[src/rtl/mem_arbiter.sv]
// Byte-serial RAM port arbiter between instruction fetch and the MEM stage.
// Each 1/2/4-byte access is split into RAM byte cycles; reads are reassembled little-endian.
module mem_arbiter #(
  parameter int ADDR_W = 32,
  parameter int DATA_W = 32
) (
  input  logic              clk,
  input  logic              rst_n,
  input  logic              rdy,
  input  logic              jump_or_not,
  input  logic              if_req,
  input  logic [ADDR_W-1:0] if_addr,
  output logic [DATA_W-1:0] if_inst,
  output logic              if_done,
  input  logic              mem_req,
  input  logic              mem_we,
  input  logic [1:0]        mem_len,
  input  logic [ADDR_W-1:0] mem_addr,
  input  logic [DATA_W-1:0] mem_wdata,
  output logic [DATA_W-1:0] mem_rdata,
  output logic              mem_done,
  output logic [ADDR_W-1:0] ram_a,
  output logic [7:0]        ram_dout,
  output logic              ram_wr,
  input  logic [7:0]        ram_din
);

  typedef enum logic [2:0] {IDLE, IF_RD, MEM_RD, MEM_WR, DONE} state_t;

  state_t              state_reg, state_next;
  logic [2:0]          cnt_reg;
  logic [2:0]          len_reg;
  logic                src_if_reg;
  logic                fresh_reg;
  logic [DATA_W-1:0]   wdata_reg;
  logic [DATA_W-1:0]   rbuf_reg, rbuf_next;
  logic [DATA_W-1:0]   if_inst_reg, mem_rdata_reg;
  logic [ADDR_W-1:0]   ram_a_reg;
  logic [7:0]          ram_dout_reg;
  logic                ram_wr_reg;

  logic                reading;
  logic                cap_en;
  logic [1:0]          cap_idx;
  logic                step_last;
  logic                more_bytes;
  logic [2:0]          mem_nbytes;

  assign mem_nbytes = (mem_len == 2'd0) ? 3'd1 : (mem_len == 2'd1) ? 3'd2 : 3'd4;
  assign reading    = (state_reg == IF_RD) || (state_reg == MEM_RD);
  assign step_last  = (cnt_reg == len_reg);
  assign more_bytes = (3'(cnt_reg + 3'd1) < len_reg);
  assign cap_idx    = 2'(cnt_reg[1:0] - 2'd1);

  // ram_din is only trustworthy in the cycle right after the address advanced; a frozen
  // cycle keeps re-registering the current address, so capture happens once on the
  // first cycle after an advance, even if that cycle is itself frozen.
  assign cap_en = reading && fresh_reg && (cnt_reg != 3'd0);

  always_comb begin
    rbuf_next = rbuf_reg;
    if (cap_en) begin
      rbuf_next[{cap_idx, 3'b000} +: 8] = ram_din;
    end
  end

  always_comb begin
    state_next = state_reg;
    if (rdy) begin
      case (state_reg)
        IDLE: begin
          if (mem_req) begin
            state_next = mem_we ? MEM_WR : MEM_RD;
          end else if (if_req && !jump_or_not) begin
            state_next = IF_RD;
          end
        end
        IF_RD: begin
          if (jump_or_not) begin
            state_next = IDLE;
          end else if (step_last) begin
            state_next = DONE;
          end
        end
        MEM_RD, MEM_WR: begin
          if (step_last) begin
            state_next = DONE;
          end
        end
        DONE:    state_next = IDLE;
        default: state_next = IDLE;
      endcase
    end
  end

  always_ff @(posedge clk) begin
    if (!rst_n) begin
      state_reg     <= IDLE;
      cnt_reg       <= 3'd0;
      len_reg       <= 3'd0;
      src_if_reg    <= 1'b0;
      fresh_reg     <= 1'b0;
      wdata_reg     <= '0;
      rbuf_reg      <= '0;
      if_inst_reg   <= '0;
      mem_rdata_reg <= '0;
      ram_a_reg     <= '0;
      ram_dout_reg  <= 8'd0;
      ram_wr_reg    <= 1'b0;
    end else begin
      fresh_reg <= rdy;
      if (cap_en) begin
        rbuf_reg <= rbuf_next;
      end
      if (rdy) begin
        state_reg <= state_next;
        case (state_reg)
          IDLE: begin
            if (state_next != IDLE) begin
              cnt_reg      <= 3'd0;
              rbuf_reg     <= '0;
              src_if_reg   <= (state_next == IF_RD);
              len_reg      <= mem_req ? mem_nbytes : 3'd4;
              ram_a_reg    <= mem_req ? mem_addr : if_addr;
              ram_dout_reg <= mem_wdata[7:0];
              wdata_reg    <= mem_wdata >> 8;
              ram_wr_reg   <= (state_next == MEM_WR);
            end
          end
          IF_RD, MEM_RD, MEM_WR: begin
            if (state_next != IDLE) begin
              cnt_reg <= 3'(cnt_reg + 3'd1);
              if (more_bytes) begin
                ram_a_reg    <= ram_a_reg + ADDR_W'(1);
                ram_dout_reg <= wdata_reg[7:0];
                wdata_reg    <= wdata_reg >> 8;
                ram_wr_reg   <= (state_reg == MEM_WR);
              end else begin
                ram_wr_reg <= 1'b0;
              end
              if (step_last && state_reg == IF_RD) begin
                if_inst_reg <= rbuf_next;
              end
              if (step_last && state_reg == MEM_RD) begin
                mem_rdata_reg <= rbuf_next;
              end
            end else begin
              ram_wr_reg <= 1'b0;
            end
          end
          default: ;
        endcase
      end
    end
  end

  assign if_done   = rdy && (state_reg == DONE) && src_if_reg;
  assign mem_done  = rdy && (state_reg == DONE) && !src_if_reg;
  assign if_inst   = if_inst_reg;
  assign mem_rdata = mem_rdata_reg;
  assign ram_a     = ram_a_reg;
  assign ram_dout  = ram_dout_reg;
  assign ram_wr    = ram_wr_reg && rdy;

endmodule
[config.mk]
export PLATFORM = ihp-sg13g2
export DESIGN_NAME = mem_arbiter
export DESIGN_NICKNAME = d
export VERILOG_FILES = /design/src/rtl/mem_arbiter.sv
export SDC_FILE = /design/constraint.sdc
export NUM_CORES = 1
export LEC_CHECK = 0
export BUFFER_PORTS_ARGS = -buffer_cell sg13g2_buf_2
export CAP_MARGIN = 25
export CORE_MARGIN = 17
export CORE_UTILIZATION = 34
export CTS_BUF_LIST = sg13g2_buf_8
export DETAILED_ROUTE_END_ITERATION = 6
export PLACE_DENSITY = 0.56
export SYNTH_ARGS = -nofsm -noshare
export SYNTH_HDL_FRONTEND = slang
export SYNTH_SLANG_ARGS = --single-unit
export TNS_END_PERCENT = 10
[constraint.sdc]
create_clock -name clk -period 2.2 [get_ports clk]
set_input_delay 0.44 -clock clk [delete_from_list [all_inputs] [get_ports clk]]
set_output_delay 0.44 -clock clk [all_outputs]
set_load 0.02 [all_outputs]
==> results.rst, run 1 <==
.. list-table::
   :header-rows: 1

   * - Metric
     - Value
   * - Status
     - finished with violations
   * - Failing checks
     - max-fanout violations
   * - Resize count post-CTS
     - 0
   * - Post-DP HPWL
     - 34600 um
   * - Drt initial violations
     - 503
   * - Via count of the first global-routing pass
     - 9274
   * - Horizontal extent of the die
     - 260 um
   * - Cell accounting for the most synthesized area
     - dfrbpq_1
   * - Layout Utilization
     - 0.437
   * - Hold Startpoint
     - if_inst[27]$_SDFFE_PN0P_
   * - Worst rel slew slack
     - 0.772
   * - Clk Tree Root Cell
     - buf_8
   * - Worst-Margin Slew
     - around 570 ps
   * - Setup slack at placement
     - 271 ps
   * - Global route total overflow
     - 0
   * - Placement row count
     - approximately 60
   * - Post-detailed-route DRC marker count
     - 0
   * - Area enclosed by the die boundary
     - 0.0676 mm^2
   * - Cells taking the most area after synthesis
     - dfrbpq_1 (49%), mux2_1 (7.7%), nor3_1 (7.5%)
   * - Crit path DAT
     - 2020 ps
   * - CTS Buf Count
     - 49
   * - Initial standard-cell utilization of the core
     - 0.345
   * - Antenna diode count
     - 0
   * - Wire length of the first global-routing pass
     - around 66000 um
   * - Number of warning messages in the yosys log
     - 1
   * - Wire length per cell
     - ~28 um
   * - Total negative slack for setup checks
     - 0 ps
   * - Hold slack
     - 292 ps
   * - Count of cell types in the netlist
     - 32
   * - Tapcell count
     - 0
   * - Clock net sink count
     - roughly 170
   * - Final Max Tran Viols
     - 0
   * - Detailed-routed wire length on Metal4
     - 981 um
   * - Area overhead of the layout relative to synthesis
     - 26.8%
   * - Startpoint type of the worst setup path
     - register
   * - Leakage Power
     - 1860 nW
   * - PwrDens
     - 374 mW/mm^2
   * - Fmax
     - 540 MHz
   * - H-tree levels
     - 5
   * - Sequential cell area fraction in the yosys report
     - 0.486
   * - Max clock buf depth
     - 3
   * - Wirelength, routed
     - 43600 um
   * - Core region area
     - 0.0503 mm^2
   * - Part of the cycle the worst path needs
     - 0.841
   * - Synthesized instance count
     - 1082
   * - Register bit count reported by yosys
     - 172
   * - Number of antenna violations at the first check in global routing
     - 0
   * - Mean number of vias per cell
     - ~5.6
   * - Metal3 layer wire length in the routed design
     - 20000 um
   * - Overall routing resource usage
     - 0.0841
   * - Residual antenna-violating net count after detailed routing
     - 0
   * - Minimum setup slack in the final design
     - 349 ps
   * - Final min period
     - 1850 ps
   * - Max-fanout violation count
     - 1
   * - CP Max Fanout
     - 8
   * - Peak supply drop
     - 6.99 mV
   * - Vias
     - 8879
   * - Post-Synthesis Mean Instance Area
     - 16.0 um^2
   * - Weighted congestion at the end of routability-driven global placement
     - 0.556
   * - Crit. Startpoint
     - cnt_reg[1]$_SDFFE_PN0P_
   * - Count of final hold-check violations
     - 0
   * - Maximum number of pins on one net before global-route repair
     - 17
   * - Share of final-layout standard cells stronger than drive strength 1
     - 0.191
   * - Critical path capture point type
     - register
   * - Clock Latency Late Sink
     - a little over 300 ps
   * - TritonCTS clock tree
     - built
   * - Proportion of netlist area held by the largest area contributor
     - 0.486
   * - Worst setup path class
     - register to register
   * - Max Cap Violations
     - 0
   * - Fill cell total of the finished layout
     - 3140
   * - Required time of the worst setup path
     - approximately 2400 ps
   * - Reg-to-reg startpoint
     - cnt_reg[1]$_SDFFE_PN0P_
   * - Routed Metal2 length
     - 22600 um
   * - # IOs
     - 220
   * - Hold buffers post-CTS
     - 0
   * - Post-CTS setup-driven buffer insertion count
     - 0
   * - Number of failing setup endpoints in the final timing report
     - 0
   * - DIE HEIGHT
     - 260 um
   * - Overall power of the completed layout
     - between 8 and 9 mW
   * - Syn Std Cell Area
     - between 0.015 and 0.02 mm^2
   * - Count of input and output buffers
     - 219
   * - Clock input transition at the sequential cells of the worst setup and hold paths
     - 30 ps
   * - RSZ-0062 raised after global routing
     - false
   * - Post-Route Skew
     - slightly above 9 ps
   * - Total Nets Final
     - 1676
   * - First-pass iteration count of the detailed router
     - 4
   * - Worst min path class
     - register to register
-- stage by stage --
stage	area [um^2]	cells
floorplan	18600	1253
global placement	20800	1512
detailed placement	20800	1512
CTS	22000	1573
global route	22000	1573
finish	22000	1573
-- cells in the mapped netlist --
master,number
dfrbpq_1,172
nor3_1,144
a21oi_1,113
o21ai_1,79
nor2b_1,76
mux2_1,74
buf_1,70
nand2_1,70
nor2_1,68
inv_1,34
nand4_1,34
buf_2,20
and2_1,18
nand3_1,18
nand2b_1,16
a221oi_1,10
buf_4,9
a21o_1,8
and3_1,7
buf_8,7
nor4_1,7
nor4_2,6
or4_1,6
a22oi_1,3
xnor2_1,3
nand3b_1,2
nor3_2,2
or3_1,2
and4_1,1
nor2_2,1
or2_1,1
tiehi,1
-- metal layers --
metal / track usage / vias to the layer above / part of all wire
Metal5: 0 / - / 0
Metal4: 0.000573 / 0 / 0.023
Metal3: 0.139 / 157 / 0.46
Metal2: 0.204 / 4021 / 0.52
Metal1: - / 4701 / -
-- critical path: stages (launching register included) --
cell      delay (ps)
dfrbpq_1         260
xnor2_1          120
nand4_1          210
buf_1            160
and2_1           130
nor4_2           190
buf_8            140
buf_2            130
buf_1            180
nor3_1            80
nor3_1           100
-- final timing paths --
kind | to | slack [ps] | cells past startpoint
worst max register to register | wdata_reg[13]$_SDFFE_PN0P_ | 350 | 10
worst max-delay path | wdata_reg[13]$_SDFFE_PN0P_ | 350 | 10
worst min-delay path | if_inst[27]$_SDFFE_PN0P_ | 290 | 2
worst min register to register | if_inst[27]$_SDFFE_PN0P_ | 290 | 2
-- cells in the final DEF (no fill, tap or decap), types with 2 or more instances in the layout --
| master | count |
|---|---|
| nand2b_1 | 16 |
| or4_1 | 6 |
| nand4_1 | 34 |
| nor2b_1 | 76 |
| nor4_1 | 7 |
| a21oi_1 | 113 |
| nor2_1 | 68 |
| nor3_2 | 2 |
| dfrbpq_1 | 172 |
| buf_2 | 236 |
| a22oi_1 | 3 |
| inv_1 | 46 |
| buf_8 | 55 |
| a221oi_1 | 10 |
| nand3b_1 | 2 |
| a21o_1 | 8 |
| nand2_1 | 70 |
| o21ai_1 | 79 |
| buf_1 | 123 |
| or3_1 | 2 |
| nand3_1 | 18 |
| mux2_1 | 74 |
| nor4_2 | 6 |
| and2_1 | 18 |
| and3_1 | 7 |
| tiehi | 172 |
| nor3_1 | 144 |
| xnor2_1 | 3 |
-- report_power, final --
| part | total (mW) | switching [mW] | internal (mW) |
|---|---|---|---|
| combinational | 1.06 | 0.651 | 0.404 |
| clock | 2.65 | 0.999 | 1.65 |
| sequential | 4.52 | 0.0793 | 4.44 |
-- cell families (layout without fill, tap and decap cells) --
| kind of cell | Yosys count | in the layout | synth area share |
|---|---|---|---|
| and+or+nand+nor | 479 | 479 | 0.250 |
| AOI/OAI and AO/OA | 213 | 213 | 0.116 |
| DFF | 172 | 172 | 0.486 |
| buffers and inverters | 140 | 460 | 0.0674 |
| muxes | 74 | 74 | 0.0774 |
| xor gates and xnor gates | 3 | 3 | 0.00251 |
| other | 1 | 172 | 0.000418 |
-- layout make-up --
type / count / area [um^2] / area share
tie cells: 172 / 1250 / 0.0567
repair buffers: 365 / 3180 / 0.144
clock inverters: 12 / 65.3 / 0.00297
inverters: 34 / 185 / 0.00841
flip-flops and latches: 172 / 8430 / 0.383
clock buffers: 49 / 1160 / 0.0525
multi-input cells: 769 / 7750 / 0.352
Power figures use the tool's default switching activity.
==> run 2: changes to the inputs <==
Settings changed: PLACE_DENSITY 0.56 to 0.58.
Clock period 2.2 ns to 1.5 ns, I/O delays scaled along.
==> results.rst, run 2 (same netlist as run 1, synthesis figures left out) <==
.. list-table::
   :header-rows: 1

   * - Metric
     - Value
   * - Minimum setup slack in the final design
     - -7.86 ps (-357 ps)
   * - Share of final-layout standard cells stronger than drive strength 1
     - 0.267 (+0.0768)
   * - Clk Tree Root Cell
     - buf_8
   * - CP Max Fanout
     - 8 (unchanged)
   * - Layout Cells excl Fill
     - 1645 (+4.6%)
   * - Residual antenna-violating net count after detailed routing
     - 0 (unchanged)
   * - First-pass iteration count of the detailed router
     - 5 (+1)
   * - Count of final hold-check violations
     - 0 (unchanged)
   * - Worst setup path class
     - register to register
   * - H-tree levels
     - 5 (unchanged)
   * - # IOs
     - 220 (unchanged)
   * - Final min period
     - 1510 ps (-343 ps)
   * - Post-Place Cells
     - 1576 (+4.2%)
   * - Fill cell total of the finished layout
     - 3030 (-3.5%)
   * - Maximum number of pins on one net before global-route repair
     - 17 (unchanged)
   * - Initial standard-cell utilization of the core
     - 0.345 (unchanged)
   * - Wirelength, routed
     - 44000 um (+1.0%)
   * - Area overhead of the layout relative to synthesis
     - 36.8%
   * - WHS Path Cells
     - 3 (+1)
   * - Antenna diode count
     - 0 (unchanged)
   * - Global route total overflow
     - 0 (unchanged)
   * - Max-fanout violation count
     - 1 (unchanged)
   * - Detailed-routed wire length on Metal4
     - 755 um (-23%)
   * - Metal3 layer wire length in the routed design
     - 19300 um (-3.8%)
   * - PwrDens
     - 525 mW/mm^2 (+40%)
   * - Failing checks
     - max-fanout violations, negative setup slack
   * - Post-DP HPWL
     - 34900 um (+0.86%)
   * - Core region area
     - 0.0503 mm^2 (unchanged)
   * - Max clock buf depth
     - 3 (unchanged)
   * - Post-detailed-route DRC marker count
     - 0 (unchanged)
   * - Number of cell instances on the worst register-to-register path
     - 10 (unchanged)
   * - Wire length per cell
     - 26.8 um (-3.4%)
   * - Peak supply drop
     - 5.00 mV (-28%)
   * - Leading cell type in the layout, fill and taps excluded
     - buf_2
   * - Mean number of vias per cell
     - 5.54 (-1.9%)
   * - Crit path DAT
     - 1680 ps (-340 ps)
   * - Leakage Power
     - 1790 nW (-3.7%)
   * - TritonCTS clock tree
     - built
   * - Max Cap Violations
     - 0 (unchanged)
   * - Number of failing setup endpoints in the final timing report
     - 3 (+3)
   * - Drt initial violations
     - 462 (-8.2%)
   * - Worst-Margin Slew
     - 268 ps (-304 ps)
   * - Horizontal extent of the die
     - 260 um (unchanged)
   * - Wire length of the first global-routing pass
     - 66300 um (+0.17%)
   * - Via count of the first global-routing pass
     - 9398 (+1.3%)
   * - Required time of the worst setup path
     - 1670 ps (-700 ps)
   * - Area enclosed by the die boundary
     - 0.0676 mm^2 (unchanged)
   * - Critical path capture point type
     - register
   * - Number of antenna violations at the first check in global routing
     - 0 (unchanged)
   * - DIE HEIGHT
     - 260 um (unchanged)
   * - Overall routing resource usage
     - 0.0841 (about the same)
   * - Clock input transition at the sequential cells of the worst setup and hold paths
     - 30 ps (about the same)
   * - Commonest non-fill, non-tap cells in the layout
     - buf_2 (265), tiehi (172), dfrbpq_1 (165)
   * - CTS Buf Count
     - 49 (unchanged)
   * - Worst rel slew slack
     - 0.893 (+0.121)
   * - Tapcell count
     - 0 (unchanged)
   * - Routed Metal2 length
     - 24000 um (+6.1%)
   * - Total Nets Final
     - 1748 (+4.3%)
   * - Post-Route Skew
     - 6.96 ps (-2.30 ps)
   * - Part of the cycle the worst path needs
     - 1.01 (+0.164)
   * - Multi-input gate area
     - 0.00803 mm^2 (+3.6%)
   * - Fmax
     - 663 MHz (+23%)
   * - Clock Latency Late Sink
     - 310 ps (about the same)
   * - Startpoint type of the worst setup path
     - register
   * - Vias
     - 9109 (+2.6%)
   * - Placement row count
     - 59 (unchanged)
   * - Weighted congestion at the end of routability-driven global placement
     - 0.550 (-1.1%)
   * - Final Max Tran Viols
     - 0 (unchanged)
   * - Register area
     - 0.00844 mm^2 (+0.15%)
   * - RSZ-0062 raised after global routing
     - true
   * - Count of input and output buffers
     - 219 (unchanged)
   * - Clock net sink count
     - 172 (unchanged)
   * - Status
     - finished with violations
   * - Worst min path class
     - input pin to register
   * - Total negative slack for setup checks
     - -9.80 ps (-9.80 ps)
[run 2: cell types whose count changed in the layout (fill, tap and decap cells not counted), sizes merged]
cell / delta
buf: +72
[run 2: final timing paths]
kind	to	start	slack [ps]
worst max-delay path	wdata_reg[15]$_SDFFE_PN0P_	cnt_reg[1]$_SDFFE_PN0P_	-8
worst min-delay path	wdata_reg[22]$_SDFFE_PN0P_	mem_wdata[30]	160
worst max register to register	wdata_reg[15]$_SDFFE_PN0P_	cnt_reg[1]$_SDFFE_PN0P_	-8
worst min register to register	if_inst[25]$_SDFFE_PN0P_	if_inst[25]$_SDFFE_PN0P_	290
[run 2: where the power goes]
| part | internal [mW] | total [mW] | switching (mW) |
|---|---|---|---|
| clock network | 2.42 | 3.86 | 1.44 |
| registers | 6.52 | 6.61 | 0.0961 |
| logic | 0.929 | 1.99 | 1.06 |
[run 2: worst max-delay path, cell delays in order, from the launching register on]
cell and delay, ps:
dfrbpq_1 190, xnor2_1 90, nand4_1 150, buf_2 140
o21ai_1 140, or4_1 180, buf_2 100, buf_8 80
buf_4 110, a21oi_1 80, nor3_2 100
[run 2: final cells by class]
type	instances	area share
tie	172	0.0526
timing repair buffer	437	0.194
clock inverter	12	0.00275
multi-input combinational	769	0.338
clock buffer	49	0.0487
inverter	34	0.00780
sequential	172	0.355
[run 2: per-layer routing]
metal | global-route usage | share of wire
Metal3 | 0.135 | 0.44
Metal4 | 0.000510 | 0.017
Metal5 | 0 | 0.00084
Metal2 | 0.209 | 0.54
[run 2: repair_timing]
item	CTS	global route
setup endpoints to repair	45	107
setup buffers	0	9
hold buffers	0	0
pin swaps	5	35
resized for setup	10	82
[run 2: per-stage QoR]
step | area, um^2 | util | power [mW] | hold slack (ps) | setup WS (ps)
after floorplan | 18600 | - | 7.67 | 270 | 92.4
after global placement | 21800 | 0.434 | 8.44 | 281 | -28.1
after detailed placement | 21800 | 0.434 | 8.45 | 282 | -42.2
after CTS | 23100 | 0.459 | 12.3 | 131 | -47.6
after global routing | 23700 | 0.472 | 12.9 | 132 | -103
final | 23700 | 0.472 | 12.5 | 159 | -7.86
==> run 3: changes to the inputs <==
Settings changed: RECOVER_POWER from default to 25.
==> results.rst, run 3 (same netlist as run 1, synthesis figures left out) <==
.. list-table::
   :header-rows: 1

   * - Metric
     - Value
   * - Slowest CP cell
     - dfrbpq_1
   * - Share of final-layout standard cells stronger than drive strength 1
     - 0.241 (-0.0261)
   * - Fraction of power spent switching nets
     - 0.209 (+0.000491)
   * - Cell chain of the critical path
     - xnor2_1 > nand4_1 > buf_2 > o21ai_1 > or4_1 > buf_2 > buf_8 > buf_4 > a21oi_1 > nor3_2
   * - Post-Route Skew
     - 6.82 ps (-0.144 ps)
   * - TritonCTS clock tree
     - built
   * - Leakage Power
     - 1790 nW (about the same)
   * - Most common cell type on the critical path
     - buf_2
   * - Switching power total
     - 2.60 mW (+0.25%)
   * - Max clock buf depth
     - 3 (unchanged)
   * - Placed cell areas
     - 0.0218 mm^2 (unchanged)
   * - Clock input transition at the sequential cells of the worst setup and hold paths
     - 30 ps (about the same)
   * - CP Max Fanout
     - 8 (unchanged)
   * - Register area
     - 0.00844 mm^2 (unchanged)
   * - Status
     - finished with violations
   * - # IOs
     - 220 (unchanged)
   * - Power share of the sequential group
     - 0.531 (about the same)
   * - Setup slack on the worst flop-to-flop path
     - -7 ps (about the same)
   * - Failing checks
     - max-fanout violations, negative setup slack
   * - Part of the cycle the worst path needs
     - 1.00 (about the same)
   * - Residual antenna-violating net count after detailed routing
     - 0 (unchanged)
   * - Final min period
     - 1510 ps (-1.17 ps)
   * - Tapcell count
     - 0 (unchanged)
   * - Crit path DAT
     - 1680 ps (about the same)
   * - Max Cap Violations
     - 0 (unchanged)
   * - Hold buffers post-CTS
     - 0 (unchanged)
   * - Clk Tree Root Cell
     - buf_8
   * - Via count of the first global-routing pass
     - 9398 (unchanged)
   * - Area overhead of the layout relative to synthesis
     - 36.4%
   * - Critical path capture point type
     - register
   * - Design Area, Final
     - 0.0237 mm^2 (-0.33%)
   * - Minimum setup slack in the final design
     - -6.68 ps (+1.17 ps)
   * - Placement row count
     - 59 (unchanged)
   * - Fmax
     - 664 MHz (about the same)
   * - Startpoint type of the worst setup path
     - register
   * - Horizontal extent of the die
     - 260 um (unchanged)
   * - Combinational group share of total power
     - 0.159 (about the same)
   * - Mean number of vias per cell
     - 5.52 (-0.34%)
   * - Overall routing resource usage
     - 0.0841 (unchanged)
   * - Overall power of the completed layout
     - 12.5 mW (about the same)
   * - Multi-input gate area
     - 0.00803 mm^2 (unchanged)
   * - Crit. Startpoint
     - cnt_reg[1]$_SDFFE_PN0P_
   * - Hold Startpoint
     - mem_wdata[30]
   * - Vias
     - 9078 (-0.34%)
   * - Final Max Tran Viols
     - 0 (unchanged)
   * - First-pass iteration count of the detailed router
     - 5 (unchanged)
   * - Reg-to-reg startpoint
     - cnt_reg[1]$_SDFFE_PN0P_
   * - Fill cell total of the finished layout
     - 3055 (+0.83%)
   * - RSZ-0062 raised after global routing
     - true
   * - Maximum number of pins on one net before global-route repair
     - 17 (unchanged)
   * - Wire length per cell
     - 26.8 um (about the same)
   * - PwrDens
     - 527 mW/mm^2 (+0.34%)
   * - Number of antenna violations at the first check in global routing
     - 0 (unchanged)
   * - Worst min path class
     - input pin to register
   * - H-tree levels
     - 5 (unchanged)
   * - Required time of the worst setup path
     - 1680 ps (about the same)
   * - Weighted congestion at the end of routability-driven global placement
     - 0.550 (unchanged)
   * - Worst-Margin Slew
     - 275 ps (+6.39 ps)
   * - Area enclosed by the die boundary
     - 0.0676 mm^2 (unchanged)
   * - Count of final hold-check violations
     - 0 (unchanged)
   * - Number of failing setup endpoints in the final timing report
     - 4 (+1)
   * - Antenna diode count
     - 0 (unchanged)
   * - Max-fanout violation count
     - 1 (unchanged)
   * - Commonest non-fill, non-tap cells in the layout
     - buf_2 (222), tiehi (172), dfrbpq_1 (165)
   * - Wire length of the first global-routing pass
     - 66300 um (unchanged)
   * - DIE HEIGHT
     - 260 um (unchanged)
   * - CTS Buf Count
     - 49 (unchanged)
   * - Clock Latency Late Sink
     - 310 ps (about the same)
   * - Leading cell type in the layout, fill and taps excluded
     - buf_2
   * - Global route total overflow
     - 0 (unchanged)
   * - Post-DP HPWL
     - 34900 um (unchanged)
   * - Peak supply drop
     - 5.72 mV (+14%)
   * - Clock net sink count
     - 172 (unchanged)
   * - Clk pwr share
     - 0.310 (about the same)
   * - Maximum single-stage delay on the critical path
     - 190 ps (about the same)
   * - Initial standard-cell utilization of the core
     - 0.345 (unchanged)
   * - Internal portion of total power
     - 9.86 mW (about the same)
   * - Post-detailed-route DRC marker count
     - 0 (unchanged)
   * - Count of input and output buffers
     - 219 (unchanged)
   * - Total Nets Final
     - 1748 (unchanged)
   * - Core region area
     - 0.0503 mm^2 (unchanged)
   * - Drt initial violations
     - 546 (+18%)
   * - Worst rel slew slack
     - 0.890 (-0.00255)
   * - Layout Utilization
     - 0.470 (-0.00155)
   * - Wirelength, routed
     - 44000 um (about the same)
   * - Worst setup path class
     - register to register
-- run 3: per-layer routing --
layer / share of wire / routed length [um] / track usage
Metal2: 0.55 / 24000 / 0.209
Metal3: 0.44 / 19200 / 0.135
Metal4: 0.017 / 752 / 0.000510
Metal5: 0.00084 / 37 / 0
-- run 3: area by class of cell --
type | count | area share
timing repair buffer | 437 | 0.192
sequential | 172 | 0.357
multi-input combinational | 769 | 0.339
tie | 172 | 0.0528
inverter | 34 | 0.00782
clock buffer | 49 | 0.0488
clock inverter | 12 | 0.00276
-- run 3: path summary, 6_finish.rpt --
check / endpoint / cells past startpoint
setup / recovery: wdata_reg[15]$_SDFFE_PN0P_ / 10
hold / removal: wdata_reg[22]$_SDFFE_PN0P_ / 3
setup reg to reg: wdata_reg[15]$_SDFFE_PN0P_ / 10
hold reg to reg: if_inst[25]$_SDFFE_PN0P_ / 2
-- run 3: critical path: cells and delay by family (launching register included) --
kind	cells	cell delay [ps]
buffers and inverters	4	430
flip-flops	1	190
XOR/XNOR	1	90
AO/OA/AOI/OAI	2	220
AND/OR/NAND/NOR	3	430
-- run 3: what timing repair did --
action                                  4_1_cts  5_1_grt
endpoints found under the setup margin       45      107
pin swaps                                     5       35
setup buffers                                 0        9
resized for setup                            10       82
-- run 3: power by group through the flow --
| stage | Clock (mW) | Sequential, mW | Combinational, mW |
|---|---|---|---|
| after floorplan | 0 | 6.72 | 0.947 |
| after global placement | 0 | 6.67 | 1.77 |
| after detailed placement | 0 | 6.67 | 1.79 |
| after CTS | 3.92 | 6.61 | 1.81 |
| after global routing | 4.14 | 6.63 | 2.16 |
| final | 3.87 | 6.61 | 1.98 |
-- run 3: through the flow --
step / setup slack (ps) / setup TNS, ps / std cells / hold slack [ps]
floorplan: 92.4 / 0 / 1253 / 270
global placement: -28.1 / -28.1 / 1576 / 281
detailed placement: -42.2 / -309 / 1576 / 282
CTS: -47.6 / -177 / 1637 / 131
global route: -103 / -4660 / 1645 / 132
finish: -6.68 / -10.9 / 1645 / 159
